==> src/rtl/lc3b_decode_stage_if.sv <==
//------------------------------------------------------------------------------
// Module      : lc3b_decode_stage_if
// Description : Fetch-side and execute-side handshake bundle for the LC-3b
//               decode stage. The slave modport is the decode stage itself;
//               the master modport is whatever drives it.
// Revision    : 1.0 - initial release
//------------------------------------------------------------------------------
`default_nettype none

interface lc3b_decode_stage_if;
    logic        in_valid;
    logic        in_ready;
    logic [15:0] in_ir;
    logic [15:0] in_pc;
    logic        flush;
    logic        out_valid;
    logic        out_ready;
    logic [9:0]  out_ctrl;
    logic [15:0] out_ir;
    logic [15:0] out_pc;
    logic [2:0]  out_sr1;
    logic [2:0]  out_sr2;
    logic [2:0]  out_dr;

    modport slave (
        input  in_valid, in_ir, in_pc, flush, out_ready,
        output in_ready, out_valid, out_ctrl, out_ir, out_pc,
               out_sr1, out_sr2, out_dr
    );

    modport master (
        output in_valid, in_ir, in_pc, flush, out_ready,
        input  in_ready, out_valid, out_ctrl, out_ir, out_pc,
               out_sr1, out_sr2, out_dr
    );
endinterface

`default_nettype wire

==> src/rtl/lc3b_decode_stage.sv <==
//------------------------------------------------------------------------------
// Module      : lc3b_decode_stage
// Description : LC-3b decode stage. Decodes each accepted instruction word into
//               a control word {opcode, aluop, load_cc, load_regfile} plus
//               register specifiers and holds it in a 2-entry skid buffer
//               (main entry drives the outputs, skid entry absorbs one stall).
// Revision    : 1.0 - initial release
//------------------------------------------------------------------------------
`default_nettype none

module lc3b_decode_stage #(
    parameter logic [15:0] RESET_PC = 16'h0000
) (
    input wire                    clk,
    input wire                    reset_n,
    lc3b_decode_stage_if.slave    bus
);

    // Opcodes
    localparam logic [3:0] c_OP_BR   = 4'h0;
    localparam logic [3:0] c_OP_ADD  = 4'h1;
    localparam logic [3:0] c_OP_LDB  = 4'h2;
    localparam logic [3:0] c_OP_STB  = 4'h3;
    localparam logic [3:0] c_OP_JSR  = 4'h4;
    localparam logic [3:0] c_OP_AND  = 4'h5;
    localparam logic [3:0] c_OP_LDR  = 4'h6;
    localparam logic [3:0] c_OP_STR  = 4'h7;
    localparam logic [3:0] c_OP_NOT  = 4'h9;
    localparam logic [3:0] c_OP_LDI  = 4'hA;
    localparam logic [3:0] c_OP_STI  = 4'hB;
    localparam logic [3:0] c_OP_SHF  = 4'hD;
    localparam logic [3:0] c_OP_LEA  = 4'hE;

    // ALU operation encodings carried in the control word
    localparam logic [3:0] c_ALU_ADD  = 4'd0;
    localparam logic [3:0] c_ALU_AND  = 4'd1;
    localparam logic [3:0] c_ALU_NOT  = 4'd2;
    localparam logic [3:0] c_ALU_PASS = 4'd3;
    localparam logic [3:0] c_ALU_SLL  = 4'd4;
    localparam logic [3:0] c_ALU_SRL  = 4'd5;
    localparam logic [3:0] c_ALU_SRA  = 4'd6;

    typedef struct packed {
        logic [9:0]  ctrl;
        logic [15:0] ir;
        logic [15:0] pc;
        logic [2:0]  sr1;
        logic [2:0]  sr2;
        logic [2:0]  dr;
    } entry_t;

    // Occupancy of the skid buffer; FULL means the skid entry is in use
    typedef enum logic [1:0] {
        ST_EMPTY = 2'd0,
        ST_ONE   = 2'd1,
        ST_FULL  = 2'd2
    } state_t;

    state_t     r_state;
    state_t     w_state_next;
    logic       r_in_ready;
    entry_t     r_m;
    entry_t     r_s;
    entry_t     w_dec;
    logic [3:0] w_opcode;
    logic [3:0] w_aluop;
    logic       w_load_cc;
    logic       w_load_rf;
    logic       w_in_fire;
    logic       w_out_fire;
    logic       w_load_m;
    logic       w_load_s;
    logic       w_m_from_s;

    assign w_opcode = bus.in_ir[15:12];

    // Combinational decode of the incoming word into a buffer entry
    always_comb begin
        w_aluop   = c_ALU_PASS;
        w_load_cc = 1'b0;
        case (w_opcode)
            c_OP_ADD: begin w_aluop = c_ALU_ADD; w_load_cc = 1'b1; end
            c_OP_AND: begin w_aluop = c_ALU_AND; w_load_cc = 1'b1; end
            c_OP_NOT: begin w_aluop = c_ALU_NOT; w_load_cc = 1'b1; end
            c_OP_SHF: begin
                w_load_cc = 1'b1;
                case (bus.in_ir[5:4])
                    2'b01:   w_aluop = c_ALU_SRL;
                    2'b11:   w_aluop = c_ALU_SRA;
                    default: w_aluop = c_ALU_SLL;
                endcase
            end
            c_OP_LDB, c_OP_LDI, c_OP_LDR, c_OP_LEA: w_load_cc = 1'b1;
            default: ;
        endcase
        w_load_rf = w_load_cc | (w_opcode == c_OP_JSR);

        w_dec      = '0;
        w_dec.ctrl = {w_opcode, w_aluop, w_load_cc, w_load_rf};
        w_dec.ir   = bus.in_ir;
        w_dec.pc   = bus.in_pc;
        w_dec.sr1  = bus.in_ir[8:6];
        // Stores read their data register through the second source port
        w_dec.sr2  = ((w_opcode == c_OP_STR) || (w_opcode == c_OP_STB) ||
                      (w_opcode == c_OP_STI)) ? bus.in_ir[11:9] : bus.in_ir[2:0];
        // JSR links into R7
        w_dec.dr   = (w_opcode == c_OP_JSR) ? 3'd7 : bus.in_ir[11:9];
    end

    assign w_in_fire  = bus.in_valid & r_in_ready;
    assign w_out_fire = (r_state != ST_EMPTY) & bus.out_ready;

    // Next occupancy and entry-move controls; flush overrides everything
    always_comb begin
        w_state_next = r_state;
        w_load_m     = 1'b0;
        w_load_s     = 1'b0;
        w_m_from_s   = 1'b0;
        if (bus.flush) begin
            w_state_next = ST_EMPTY;
        end else begin
            case (r_state)
                ST_EMPTY: begin
                    if (w_in_fire) begin
                        w_state_next = ST_ONE;
                        w_load_m     = 1'b1;
                    end
                end
                ST_ONE: begin
                    if (w_in_fire && w_out_fire) begin
                        w_load_m = 1'b1;
                    end else if (w_in_fire) begin
                        w_state_next = ST_FULL;
                        w_load_s     = 1'b1;
                    end else if (w_out_fire) begin
                        w_state_next = ST_EMPTY;
                    end
                end
                ST_FULL: begin
                    if (w_out_fire) begin
                        w_state_next = ST_ONE;
                        w_m_from_s   = 1'b1;
                    end
                end
                default: w_state_next = ST_EMPTY;
            endcase
        end
    end

    // Occupancy register; in_ready is registered so it never depends on out_ready
    always_ff @(posedge clk or negedge reset_n) begin
        if (!reset_n) begin
            r_state    <= ST_EMPTY;
            r_in_ready <= 1'b0;
        end else begin
            r_state    <= w_state_next;
            r_in_ready <= (w_state_next != ST_FULL);
        end
    end

    // Main and skid entry storage
    always_ff @(posedge clk or negedge reset_n) begin
        if (!reset_n) begin
            r_m <= '0;
            r_s <= '0;
        end else begin
            if (w_load_m) begin
                r_m <= w_dec;
            end else if (w_m_from_s) begin
                r_m <= r_s;
            end
            if (w_load_s) begin
                r_s <= w_dec;
            end
        end
    end

    assign bus.in_ready  = r_in_ready;
    assign bus.out_valid = (r_state != ST_EMPTY);

    // Main entry drives the outputs; idle values whenever nothing is held
    always_comb begin
        if (r_state != ST_EMPTY) begin
            bus.out_ctrl = r_m.ctrl;
            bus.out_ir   = r_m.ir;
            bus.out_pc   = r_m.pc;
            bus.out_sr1  = r_m.sr1;
            bus.out_sr2  = r_m.sr2;
            bus.out_dr   = r_m.dr;
        end else begin
            bus.out_ctrl = '0;
            bus.out_ir   = '0;
            bus.out_pc   = RESET_PC;
            bus.out_sr1  = '0;
            bus.out_sr2  = '0;
            bus.out_dr   = '0;
        end
    end

endmodule

`default_nettype wire

==> src/flat_wrapper.sv <==
// flat-port wrapper written by rule: the top's interface ports become plain ports
module lc3b_decode_stage_flat 
#(
    parameter logic [15:0] RESET_PC = 16'h0000
)
  (clk, reset_n, bus_in_valid, bus_in_ir, bus_in_pc, bus_flush, bus_out_ready, bus_in_ready, bus_out_valid, bus_out_ctrl, bus_out_ir, bus_out_pc, bus_out_sr1, bus_out_sr2, bus_out_dr);
  lc3b_decode_stage_if bus_i ();
  input wire clk;
  input wire reset_n;
  input wire logic [$bits(bus_i.in_valid)-1:0] bus_in_valid;
  input wire logic [$bits(bus_i.in_ir)-1:0] bus_in_ir;
  input wire logic [$bits(bus_i.in_pc)-1:0] bus_in_pc;
  input wire logic [$bits(bus_i.flush)-1:0] bus_flush;
  input wire logic [$bits(bus_i.out_ready)-1:0] bus_out_ready;
  output wire logic [$bits(bus_i.in_ready)-1:0] bus_in_ready;
  output wire logic [$bits(bus_i.out_valid)-1:0] bus_out_valid;
  output wire logic [$bits(bus_i.out_ctrl)-1:0] bus_out_ctrl;
  output wire logic [$bits(bus_i.out_ir)-1:0] bus_out_ir;
  output wire logic [$bits(bus_i.out_pc)-1:0] bus_out_pc;
  output wire logic [$bits(bus_i.out_sr1)-1:0] bus_out_sr1;
  output wire logic [$bits(bus_i.out_sr2)-1:0] bus_out_sr2;
  output wire logic [$bits(bus_i.out_dr)-1:0] bus_out_dr;
  assign bus_i.in_valid = bus_in_valid;
  assign bus_i.in_ir = bus_in_ir;
  assign bus_i.in_pc = bus_in_pc;
  assign bus_i.flush = bus_flush;
  assign bus_i.out_ready = bus_out_ready;
  assign bus_in_ready = bus_i.in_ready;
  assign bus_out_valid = bus_i.out_valid;
  assign bus_out_ctrl = bus_i.out_ctrl;
  assign bus_out_ir = bus_i.out_ir;
  assign bus_out_pc = bus_i.out_pc;
  assign bus_out_sr1 = bus_i.out_sr1;
  assign bus_out_sr2 = bus_i.out_sr2;
  assign bus_out_dr = bus_i.out_dr;
  lc3b_decode_stage #(.RESET_PC(RESET_PC)) u_core (.clk(clk), .reset_n(reset_n), .bus(bus_i));
endmodule
==> config.mk <==
export PLATFORM = asap7
export DESIGN_NAME = lc3b_decode_stage_flat
export DESIGN_NICKNAME = d
export VERILOG_FILES = /design/src/rtl/lc3b_decode_stage_if.sv /design/src/rtl/lc3b_decode_stage.sv /design/src/flat_wrapper.sv
export SDC_FILE = /design/constraint.sdc
export NUM_CORES = 1
export LEC_CHECK = 0
export BUFFER_PORTS_ARGS = -buffer_cell BUFx2_ASAP7_75t_R
export CORE_MARGIN = 1.2
export CORE_UTILIZATION = 45
export CORNER = TC
export CTS_CLUSTER_SIZE = 30
export DETAILED_ROUTE_END_ITERATION = 10
export PLACE_DENSITY = 0.67
export RECOVER_POWER = 100
export SLEW_MARGIN = 20
export SYNTH_ARGS = -nofsm -noshare
export SYNTH_HDL_FRONTEND = slang
export SYNTH_SLANG_ARGS = --single-unit
==> constraint.sdc <==
# times in ps, capacitances in fF
create_clock -name clk -period 404 [get_ports clk]
set_clock_uncertainty 20 [all_clocks]
set_input_delay 40.4 -clock clk [delete_from_list [all_inputs] [get_ports clk]]
set_output_delay 40.4 -clock clk [all_outputs]
set_load 10 [all_outputs]
# Word level (Yosys, flattened, before mapping)
# Index checks and enable logic that the tools add are counted.
# Widths: inputs -> output; s select.
[word_totals] reg_bits=105 out_inout_bits=53
[op_classes] eq_ne=17 n_mux=30 bitwise=3 reduce_logical=7
[op_table] operator="$mux 51" n=2
[op_table] operator="$mux 16" n=2
[op_table] operator="$eq 4x4->1 const B" n=5
[op_table] operator="$eq 4x3->1 const B" n=4
[op_table] operator="$pmux 4 s4" n=1
[op_table] operator="$mux 3" n=5
[op_table] operator="$mux 2" n=6
[op_table] operator="$mux 1" n=10
[op_table] operator="$mux 10" n=1
[op_table] operator="$eq 4x2->1 const B" n=2
[op_table] operator="$reduce_or 8->1" n=1
[op_table] operator="$pmux 2 s3" n=1
[op_table] operator="$eq 2x1->1 const B" n=2
[op_table] operator="$eq 2x2->1 const B" n=2
[op_table] operator="$eq 4x1->1 const B" n=1
[op_table] operator="$pmux 2 s2" n=1
[op_table] operator="$reduce_bool 2->1" n=2
[op_table] operator="$and 1x1->1" n=2
[op_table] operator="$logic_not 2->1" n=1
[op_table] operator="$logic_or 1x1->1" n=2
[op_table] operator="$ne 2x2->1 const B" n=1
[op_table] operator="$pmux 1 s2" n=1
[op_table] operator="$logic_and 1x1->1" n=1
[op_table] operator="$or 1x1->1" n=1

# Depth between registers and ports, before layout
# Gate-level depths: netlist (run 1).
[logic_depth] word_depth=8 mapped_depth=9 depth_no_buf=5

# Worst setup path after synthesis (run 1)
# No wires, ideal clock.
[synth_timing] path_type="register to register" from="reg u_core.r_in_ready, in the netlist u_core.bus.in_ready" to="reg u_core.r_m[17] (netlist name)" setup_time_ps=18.8 t_arrival_ps=289.8 path_slack_ps=75.4 stages_incl_launch_ff=7 synth_period_minus_slack_ps=328.6 cell_sequence="DFFASRHQNx1 > INVx1 > AND3x1 > NAND2x1 > AOI21x1 > BUFx2 > OA21x2"
[synth_between] elab_chain_cells=6 elab_cells_between_ends=8
[synth_rtl] element="from (decl)" line_no="lc3b_decode_stage.sv:61" rtl="logic r_in_ready;"
[synth_rtl] element="from (signal assigned)" line_no="lc3b_decode_stage.sv:157" rtl="r_in_ready <= (w_state_next != ST_FULL);"
[synth_rtl] element="$and 1x1->1 (*)" line_no="lc3b_decode_stage.sv:110" rtl="assign w_in_fire = bus.in_valid & r_in_ready;"
[synth_rtl] element="$logic_and 1x1->1" line_no="lc3b_decode_stage.sv:130" rtl="if (w_in_fire && w_out_fire) begin"
[synth_rtl] element="$mux 1" line_no="lc3b_decode_stage.sv:130"
[synth_rtl] element="$pmux 1 s2 (*)" line_no="lc3b_decode_stage.sv:122" rtl="case (r_state)"
[synth_rtl] element="$mux 1 (*)" line_no="lc3b_decode_stage.sv:119" rtl="if (bus.flush) begin"
[synth_rtl] element="$mux 51 or $reduce_bool 2->1 (tied branches)"
[synth_rtl] element="to (signal assigned)" line_no="lc3b_decode_stage.sv:168" rtl="r_m <= w_dec;"
[synth_rtl] element="to (signal assigned)" line_no="lc3b_decode_stage.sv:170" rtl="r_m <= r_s;"
[synth_rtl] element="to (decl)" line_no="lc3b_decode_stage.sv:62" rtl="entry_t r_m;"
# Mark *: on every way between the ends. The rest lies on a longest branch, timed or not.
# A chain may end at the register's enable or synchronous reset.

# Worst setup path in the final report (run 1)
[layout_timing] from="reg u_core.r_state[1]" to="reg u_core.r_m[16] (netlist name)"
[layout_between] elab_chain_cells=7 elab_cells_between_ends=14
[layout_rtl] element="from (decl)" line_no="lc3b_decode_stage.sv:59" rtl="state_t r_state;"
[layout_rtl] element="from (signal assigned)" line_no="lc3b_decode_stage.sv:156" rtl="r_state <= w_state_next;"
[layout_rtl] element="$reduce_bool 2->1" line_no="lc3b_decode_stage.sv:111" rtl="assign w_out_fire = (r_state != ST_EMPTY) & bus.out_ready;"
[layout_rtl] element="$and 1x1->1" line_no="lc3b_decode_stage.sv:111"
[layout_rtl] element="$logic_and 1x1->1" line_no="lc3b_decode_stage.sv:130"
[layout_rtl] element="$mux 1" line_no="lc3b_decode_stage.sv:130"
[layout_rtl] element="$pmux 1 s2" line_no="lc3b_decode_stage.sv:122"
[layout_rtl] element="$mux 1" line_no="lc3b_decode_stage.sv:119"
[layout_rtl] element="$mux 51 or $reduce_bool 2->1 (tied branches)"
# Several ways; a longest one is shown, not always the timed one.

==> results of run 1 <==
-- registers in the layout, summed over array words and instances (netlist names) --
register             cells
u_core.r_m              43
u_core.bus.in_ready      1
u_core.r_s              43
u_core.r_state           2
-- power groups by stage --
stage	clock network (mW)	logic, mW	registers (mW)
global route	0.179	0.396	0.423
global placement	0	0.362	0.424
CTS	0.171	0.379	0.417
detailed placement	0	0.366	0.425
floorplan	0	0.321	0.417
finish	0.169	0.378	0.417
-- logic make-up after synthesis --
family,share of synthesized area
AOI/OAI and AO/OA,0.211
xor gates and xnor gates,0.00217
DFF,0.457
other,0.00118
buffers and inverters,0.0961
and+or+nand+nor,0.233
-- area by class of cell --
class                   instances  area, sq um
repair buffers                167         12.4
clock inverters                 3        0.233
fillers                       893         68.2
inverters                      56         2.45
tie cells                      90         3.94
clock buffers                  13         1.68
multi-input cells             338         32.9
flip-flops and latches         89         33.7
well taps                      92         2.68
-- per-layer routing --
metal / routed length, um / share of wire
M3: 770 / 0.48
M5: 70 / 0.044
M6: 0 / 0
M2: 573 / 0.36
M4: 186 / 0.12
M7: 0 / 0
-- cell usage in the layout (no fill, tap or decap), types with 2 or more instances in the layout --
| cell type | n |
|---|---|
| OAI21x1_ASAP7_75t_R | 2 |
| NAND2x1_ASAP7_75t_R | 51 |
| OR2x2_ASAP7_75t_R | 41 |
| AO221x1_ASAP7_75t_R | 35 |
| OA211x2_ASAP7_75t_R | 5 |
| BUFx8_ASAP7_75t_R | 2 |
| TIEHIx1_ASAP7_75t_R | 89 |
| AND3x1_ASAP7_75t_R | 2 |
| OA21x2_ASAP7_75t_R | 54 |
| AO21x1_ASAP7_75t_R | 45 |
| BUFx10_ASAP7_75t_R | 2 |
| INVx3_ASAP7_75t_R | 2 |
| OR4x1_ASAP7_75t_R | 2 |
| AND2x2_ASAP7_75t_R | 3 |
| BUFx4_ASAP7_75t_R | 9 |
| OR3x1_ASAP7_75t_R | 11 |
| INVx1_ASAP7_75t_R | 56 |
| AND4x1_ASAP7_75t_R | 4 |
| BUFx3_ASAP7_75t_R | 5 |
| DFFASRHQNx1_ASAP7_75t_R | 89 |
| AOI21x1_ASAP7_75t_R | 2 |
| BUFx6f_ASAP7_75t_R | 2 |
| NOR2x1_ASAP7_75t_R | 77 |
| BUFx2_ASAP7_75t_R | 160 |
-- repair_timing --
item,CTS,global route
hold buffers,68,0
setup buffers,0,0
endpoints found under the hold margin,90,0
endpoints found under the setup margin,0,0
-- stage by stage --
step,hold WS [ps],utilization
floorplan,-0.763,-
global placement,46.2,0.527
finish,5.85,0.569
detailed placement,46.7,0.527
global route,2.09,0.569
CTS,2.87,0.570
-- worst max-delay path by stage --
| stage | startpoint | endpoint | slack (ps) | depth (start not counted) |
|---|---|---|---|---|
| after floorplan | u_core.bus.in_ready$_DFF_PN0_ | u_core.r_m[17]$_DFFE_PN0P_ | 75 | 6 |
| after global placement | u_core.r_state[1]$_DFF_PN0_ | u_core.r_m[12]$_DFFE_PN0P_ | 63 | 6 |
| after detailed placement | u_core.r_state[1]$_DFF_PN0_ | u_core.r_m[11]$_DFFE_PN0P_ | 58 | 6 |
| after CTS | u_core.r_state[1]$_DFF_PN0_ | bus_out_ctrl[7] | 21 | 4 |
| after global routing | u_core.r_state[1]$_DFF_PN0_ | u_core.r_m[16]$_DFFE_PN0P_ | 10 | 6 |
| final | u_core.r_state[1]$_DFF_PN0_ | u_core.r_m[16]$_DFFE_PN0P_ | 19 | 6 |
-- worst max-delay path, delay by kind of cell, from the launching register on --
kind            cells  cell delay, ps
compound gates      3             118
flops               1              85
buf+inv             2             101
simple gates        1              33
==> results_tabular.tex, run 1 <==
\begin{tabular}{lr}
\hline
Metric & Value \\
\hline
\multicolumn{2}{l}{\textbf{Status}} \\
Result of the run & finished, final reports clean \\
\multicolumn{2}{l}{\textbf{Clock tree}} \\
Buffer levels on the longest clock path & 2 \\
Cells resized by post-CTS repair & 0 \\
CTS root buf & BUFx4\_ASAP7\_75t\_R \\
Insertion delay to the later sink of the worst-skew pair & 65 ps \\
Num Clock Sinks & just under 90 \\
Clock tree from TritonCTS & built \\
TritonCTS buffer count & 9 \\
Clock slew seen by the registers of the worst setup and hold paths & $\sim$25 ps \\
H-tree depth & 3 \\
\multicolumn{2}{l}{\textbf{Worst hold path}} \\
Worst Hold End & u\_core.r\_s[39]\$\_DFFE\_PN0P\_ \\
WHS Path Cells & 3 \\
Hold wc startpoint & bus\_in\_ir[14] \\
Class of the most critical hold timing path & primary input to flop \\
\multicolumn{2}{l}{\textbf{Logic synthesis}} \\
Fraction of the yosys area taken by sequential cells & 0.457 \\
Flops \& latches, synth & 89 \\
Summed instance area of the synthesized netlist & between 70 and 80 sq um \\
Number of distinct library cell variants in the gate-level netlist after synthesis & 27 \\
Share of async-settable or async-resettable flops after synthesis & 1.00 \\
Count of warnings emitted by yosys & 1 \\
Mean area per synthesized cell & between 0.1 and 0.15 sq um \\
Dominant register cell in the synthesized netlist & DFFASRHQNx1\_ASAP7\_75t\_R \\
Cell type contributing the most total cell area after synthesis & DFFASRHQNx1\_ASAP7\_75t\_R \\
Most frequent cells after synthesis & DFFASRHQNx1\_ASAP7\_75t\_R, NOR2x1\_ASAP7\_75t\_R, INVx1\_ASAP7\_75t\_R \\
Number of standard cells after synthesis & 536 \\
Fraction of post-synthesis cell area in the top cell type by area & 0.457 \\
Cells taking the most area after synthesis & DFFASRHQNx1\_ASAP7\_75t\_R, NOR2x1\_ASAP7\_75t\_R, OA21x2\_ASAP7\_75t\_R \\
Cell with the most instances after synthesis & DFFASRHQNx1\_ASAP7\_75t\_R \\
\multicolumn{2}{l}{\textbf{Pwr}} \\
Switching power & between 300 and 400 uW \\
Leak pwr & 59.7 nW \\
Clock share of power & 0.175 \\
Switching fraction of total power & 0.376 \\
Gate power share & 0.392 \\
Maximum VDD drop & 2.33 mV \\
Proportion of power drawn by flip-flops and latches & 0.433 \\
Pwr Density & approximately 11000 nW/um\^{}2 \\
Total power of the final layout & 964 uW \\
Cell-internal power & approximately 600 uW \\
\multicolumn{2}{l}{\textbf{Drt}} \\
Post-detailed-route count of antenna-violating nets & 0 \\
DRC & 0 \\
Detailed-route vias per instance & about 6.6 \\
1st-iter DRT viols & around 120 \\
Post-DR wirelength/cell & approximately 1.9 um \\
Vias & roughly 5600 \\
Detailed-router iteration count before antenna repair & 5 \\
Routed wire length & around 1600 um \\
\multicolumn{2}{l}{\textbf{Global routing}} \\
Global-route wire length before repair & approximately 2600 um \\
M4 Usage GRT & 0.0209 \\
Tot GR Track Use & 0.0871 \\
Highest-utilization routing layer at the global route stage & M2 \\
Remaining global-route overflow & 0 \\
M3 global-route usage & 0.173 \\
Vias in the first global route & roughly 5400 \\
Pin count of the biggest net entering global routing & 63 \\
M2 demand-to-capacity share in global routing & 0.200 \\
\multicolumn{2}{l}{\textbf{Worst setup path}} \\
Worst path cell trace & INVx1, OR3x1, AO21x1, AOI21x1, BUFx2, OA21x2 \\
End of the worst register-to-register path & u\_core.r\_m[16]\$\_DFFE\_PN0P\_ \\
Start-to-end type of the worst setup path & flop to flop \\
Delay of the slowest cell on the worst path & around 85 ps \\
Cell with the largest stage delay on the worst path & DFFASRHQNx1\_ASAP7\_75t\_R \\
Largest fanout on the critical path & 35 \\
Launching point of the worst reg2reg path & u\_core.r\_state[1]\$\_DFF\_PN0\_ \\
R2R Setup Slk & a little under 20 ps \\
Signal arrival time at the worst endpoint & 413 ps \\
CP Launch Type & flop \\
CP endpoint kind & flop \\
Required time of the worst setup path & 432 ps \\
Worst r2r path cells & 6 \\
\multicolumn{2}{l}{\textbf{Final layout}} \\
Share of final-layout standard cells stronger than drive strength 1 & 0.381 \\
Finished Layout Cells & roughly 850 \\
NumNets Final & 788 \\
Layout Cell Area excl Fill & $\sim$90 sq um \\
Ant diodes & 0 \\
Layout Area Growth over Synthesis & 21.9\% \\
\multicolumn{2}{l}{\textbf{Timing}} \\
Highest attainable clock frequency & around 2.6 GHz \\
Share of the clock period used by the worst path after layout & 0.952 \\
Max-slew violation count & 0 \\
Worst-case headroom to the max-slew limit & 0.187 \\
Tmin final & between 300 and 400 ps \\
Final TNS setup & 0 ps \\
Setup-violating endpoint count in the final report & 0 \\
Unrepaired setup endpoints after global routing & false \\
Hold violation count in the final report & 0 \\
Worst setup slack after layout & roughly 19 ps \\
Slew at the pin with the worst max-slew slack & between 200 and 300 ps \\
\multicolumn{2}{l}{\textbf{Placed design}} \\
Standard cell area after detailed placement & around 83 sq um \\
Post-DP HPWL & roughly 1000 um \\
Count of buffers inserted at the top-level ports & just under 90 \\
Post-Place Setup Slack & just under 60 ps \\
Routability-driven placement congestion ratio & about 0.57 \\
Placed Cells incl. Taps & between 700 and 800 \\
\multicolumn{2}{l}{\textbf{Floorplanning}} \\
Placement row count & 46 \\
Initial Utilization & 0.467 \\
Die width & $\sim$15 um \\
Core footprint & $\sim$160 sq um \\
Number of top-level pins & 90 \\
Die height & 15.2 um \\
DIE AREA & approximately 230 sq um \\
\multicolumn{2}{l}{\textbf{Run}} \\
Number of violations of the max-capacitance limit & 0 \\
\hline
\end{tabular}
No activity file was read; power rests on OpenSTA's default activity.
==> run 2: changes to the inputs <==
- CAP_MARGIN: not set -> 30
- CTS_BUF_LIST: not set -> BUFx8_ASAP7_75t_R
==> results_tabular.tex, run 2 (synthesis gave the netlist of run 1 again) <==
\begin{tabular}{lr}
\hline
Metric & Value \\
\hline
\multicolumn{2}{l}{\textbf{Global routing}} \\
Global-route wire length before repair & roughly 2600 um \\
Vias in the first global route & between 5000 and 6000 \\
Tot GR Track Use & 0.0843 \\
Pin count of the biggest net entering global routing & 63 \\
Remaining global-route overflow & 0 \\
\multicolumn{2}{l}{\textbf{Final layout}} \\
Share of final-layout standard cells stronger than drive strength 1 & 0.352 \\
NumNets Final & between 700 and 800 \\
Most frequent cells in the layout & BUFx2\_ASAP7\_75t\_R, DFFASRHQNx1\_ASAP7\_75t\_R, TIEHIx1\_ASAP7\_75t\_R \\
Ant diodes & 0 \\
Layout Area Growth over Synthesis & 19.0\% \\
Most common cell after layout, fill and taps aside & BUFx2\_ASAP7\_75t\_R \\
Largest registers & u\_core.r\_m (43), u\_core.r\_s (43), u\_core.r\_state (2) \\
Finished Layout Cells & 814 \\
Layout filler cell count & between 800 and 900 \\
\multicolumn{2}{l}{\textbf{Timing}} \\
Hold violation count in the final report & 0 \\
Slew at the pin with the worst max-slew slack & roughly 270 ps \\
Final TNS setup & 0 ps \\
Worst-case headroom to the max-slew limit & 0.142 \\
Max-slew violation count & 0 \\
Tmin final & 381 ps \\
Unrepaired setup endpoints after global routing & false \\
Highest attainable clock frequency & 2.62 GHz \\
Setup-violating endpoint count in the final report & 0 \\
Share of the clock period used by the worst path after layout & 0.944 \\
\multicolumn{2}{l}{\textbf{Clock tree}} \\
Clock tree from TritonCTS & built \\
Number of post-CTS setup repair buffers & 0 \\
Num Clock Sinks & 89 \\
Cells resized by post-CTS repair & 0 \\
CTS root buf & BUFx8\_ASAP7\_75t\_R \\
Clock slew seen by the registers of the worst setup and hold paths & $\sim$16 ps \\
H-tree depth & 3 \\
TritonCTS buffer count & 9 \\
Buffer levels on the longest clock path & 2 \\
Insertion delay to the later sink of the worst-skew pair & approximately 55 ps \\
\multicolumn{2}{l}{\textbf{Worst setup path}} \\
Worst path cell trace & INVx1, OR3x1, AO21x1, AOI21x1, BUFx2, OA21x2 \\
Start-to-end type of the worst setup path & flop to flop \\
Largest fanout on the critical path & 35 \\
Launch point of the critical path & u\_core.r\_state[1]\$\_DFF\_PN0\_ \\
End of the worst register-to-register path & u\_core.r\_m[16]\$\_DFFE\_PN0P\_ \\
Cell with the largest stage delay on the worst path & DFFASRHQNx1\_ASAP7\_75t\_R \\
Delay of the slowest cell on the worst path & 82 ps \\
Required time of the worst setup path & about 420 ps \\
Endpoint of the most critical setup path & u\_core.r\_m[16]\$\_DFFE\_PN0P\_ \\
R2R Setup Slk & $\sim$23 ps \\
Signal arrival time at the worst endpoint & around 400 ps \\
CP Launch Type & flop \\
Launching point of the worst reg2reg path & u\_core.r\_state[1]\$\_DFF\_PN0\_ \\
CP endpoint kind & flop \\
Worst r2r path cells & 6 \\
\multicolumn{2}{l}{\textbf{Drt}} \\
Detailed-router iteration count before antenna repair & 4 \\
Post-DR wirelength/cell & 1.90 um \\
Vias & $\sim$5400 \\
Routed wire length & about 1500 um \\
Detailed-route vias per instance & around 6.6 \\
1st-iter DRT viols & roughly 130 \\
Post-detailed-route count of antenna-violating nets & 0 \\
DRC & 0 \\
\multicolumn{2}{l}{\textbf{Worst hold path}} \\
WHS Path Cells & 3 \\
Class of the most critical hold timing path & primary input to flop \\
\multicolumn{2}{l}{\textbf{Pwr}} \\
Maximum VDD drop & $\sim$3 mV \\
Pwr Density & approximately 11000 nW/um\^{}2 \\
Leak pwr & between 50 and 60 nW \\
\multicolumn{2}{l}{\textbf{Run}} \\
Number of violations of the max-capacitance limit & 0 \\
\multicolumn{2}{l}{\textbf{Placed design}} \\
Count of buffers inserted at the top-level ports & 88 \\
Post-DP HPWL & 1050 um \\
Routability-driven placement congestion ratio & 0.574 \\
Placed Cells incl. Taps & between 700 and 800 \\
\multicolumn{2}{l}{\textbf{Floorplanning}} \\
Die height & about 15 um \\
Initial Utilization & 0.467 \\
Core footprint & roughly 160 sq um \\
Placement row count & 46 \\
Die width & 15.2 um \\
Number of top-level pins & 90 \\
DIE AREA & about 230 sq um \\
\multicolumn{2}{l}{\textbf{Status}} \\
Result of the run & finished, final reports clean \\
\hline
\end{tabular}
[run 2: changes by cell type in the layout (fill, tap and decap cells not counted), sizes merged]
cell  previous run  this run
BUF            180       144
INV             59        61
[run 2: what timing repair did]
item,CTS,global route
endpoints found under the hold margin,66,0
hold buffers,34,0
setup endpoints to repair,0,0
[run 2: cell type report]
type                    instances  area, sq um  area share
clock inverters                 5        0.350     0.00398
tie cells                      90         3.94      0.0448
multi-input cells             338         32.9       0.375
flip-flops and latches         89         33.7       0.384
well taps                      92         2.68      0.0305
repair buffers                133         9.90       0.113
inverters                      56         2.45      0.0279
clock buffers                  11         1.92      0.0219
[run 2: metal layers]
metal  vias up  track usage  wire length [um]
M1        2023            -                 -
M2        2932        0.195               587
M3         374        0.165               733
M4          72       0.0214               158
M5           0       0.0308                67
M6           0            0                 0
M7           -            0                 0
[run 2: worst min path at each step]
stage,start,end,slack [ps]
finish,bus_out_ready,u_core.r_state[1]$_DFF_PN0_,3
global route,bus_in_pc[4],u_core.r_s[13]$_DFFE_PN0P_,0.7
CTS,bus_out_ready,u_core.r_state[1]$_DFF_PN0_,1
detailed placement,bus_in_pc[3],u_core.r_s[12]$_DFFE_PN0P_,47
global placement,bus_out_ready,u_core.r_state[1]$_DFF_PN0_,46
floorplan,reset_n,u_core.bus.in_ready$_DFF_PN0_,-0.8
[run 2: power by group]
group          internal (mW)  total (mW)  switching (mW)
clock                 0.0966       0.187          0.0907
sequential             0.356       0.419          0.0622
combinational          0.162       0.372           0.210
total                  0.615       0.978           0.363
[run 2: critical path, delay by kind of cell, from the launching register on]
kind	cells	cell delay, ps
simple gates	1	33
compound gates	3	117
buf+inv	2	100
flops	1	82
[run 2: through the flow]
stage / setup WS [ps] / hold slack (ps) / util / area, sq um / power, mW
4_1_cts: 35.2 / 1.43 / 0.557 / 88.1 / 0.983
6_report: 22.6 / 2.85 / 0.555 / 87.9 / 0.978
3_3_place_gp: 62.5 / 46.2 / 0.527 / 83.4 / 0.786
2_1_floorplan: 75.4 / -0.763 / - / 77.7 / 0.738
5_1_grt: 11.8 / 0.654 / 0.555 / 87.9 / 1.01
3_5_place_dp: 57.9 / 46.7 / 0.527 / 83.4 / 0.791
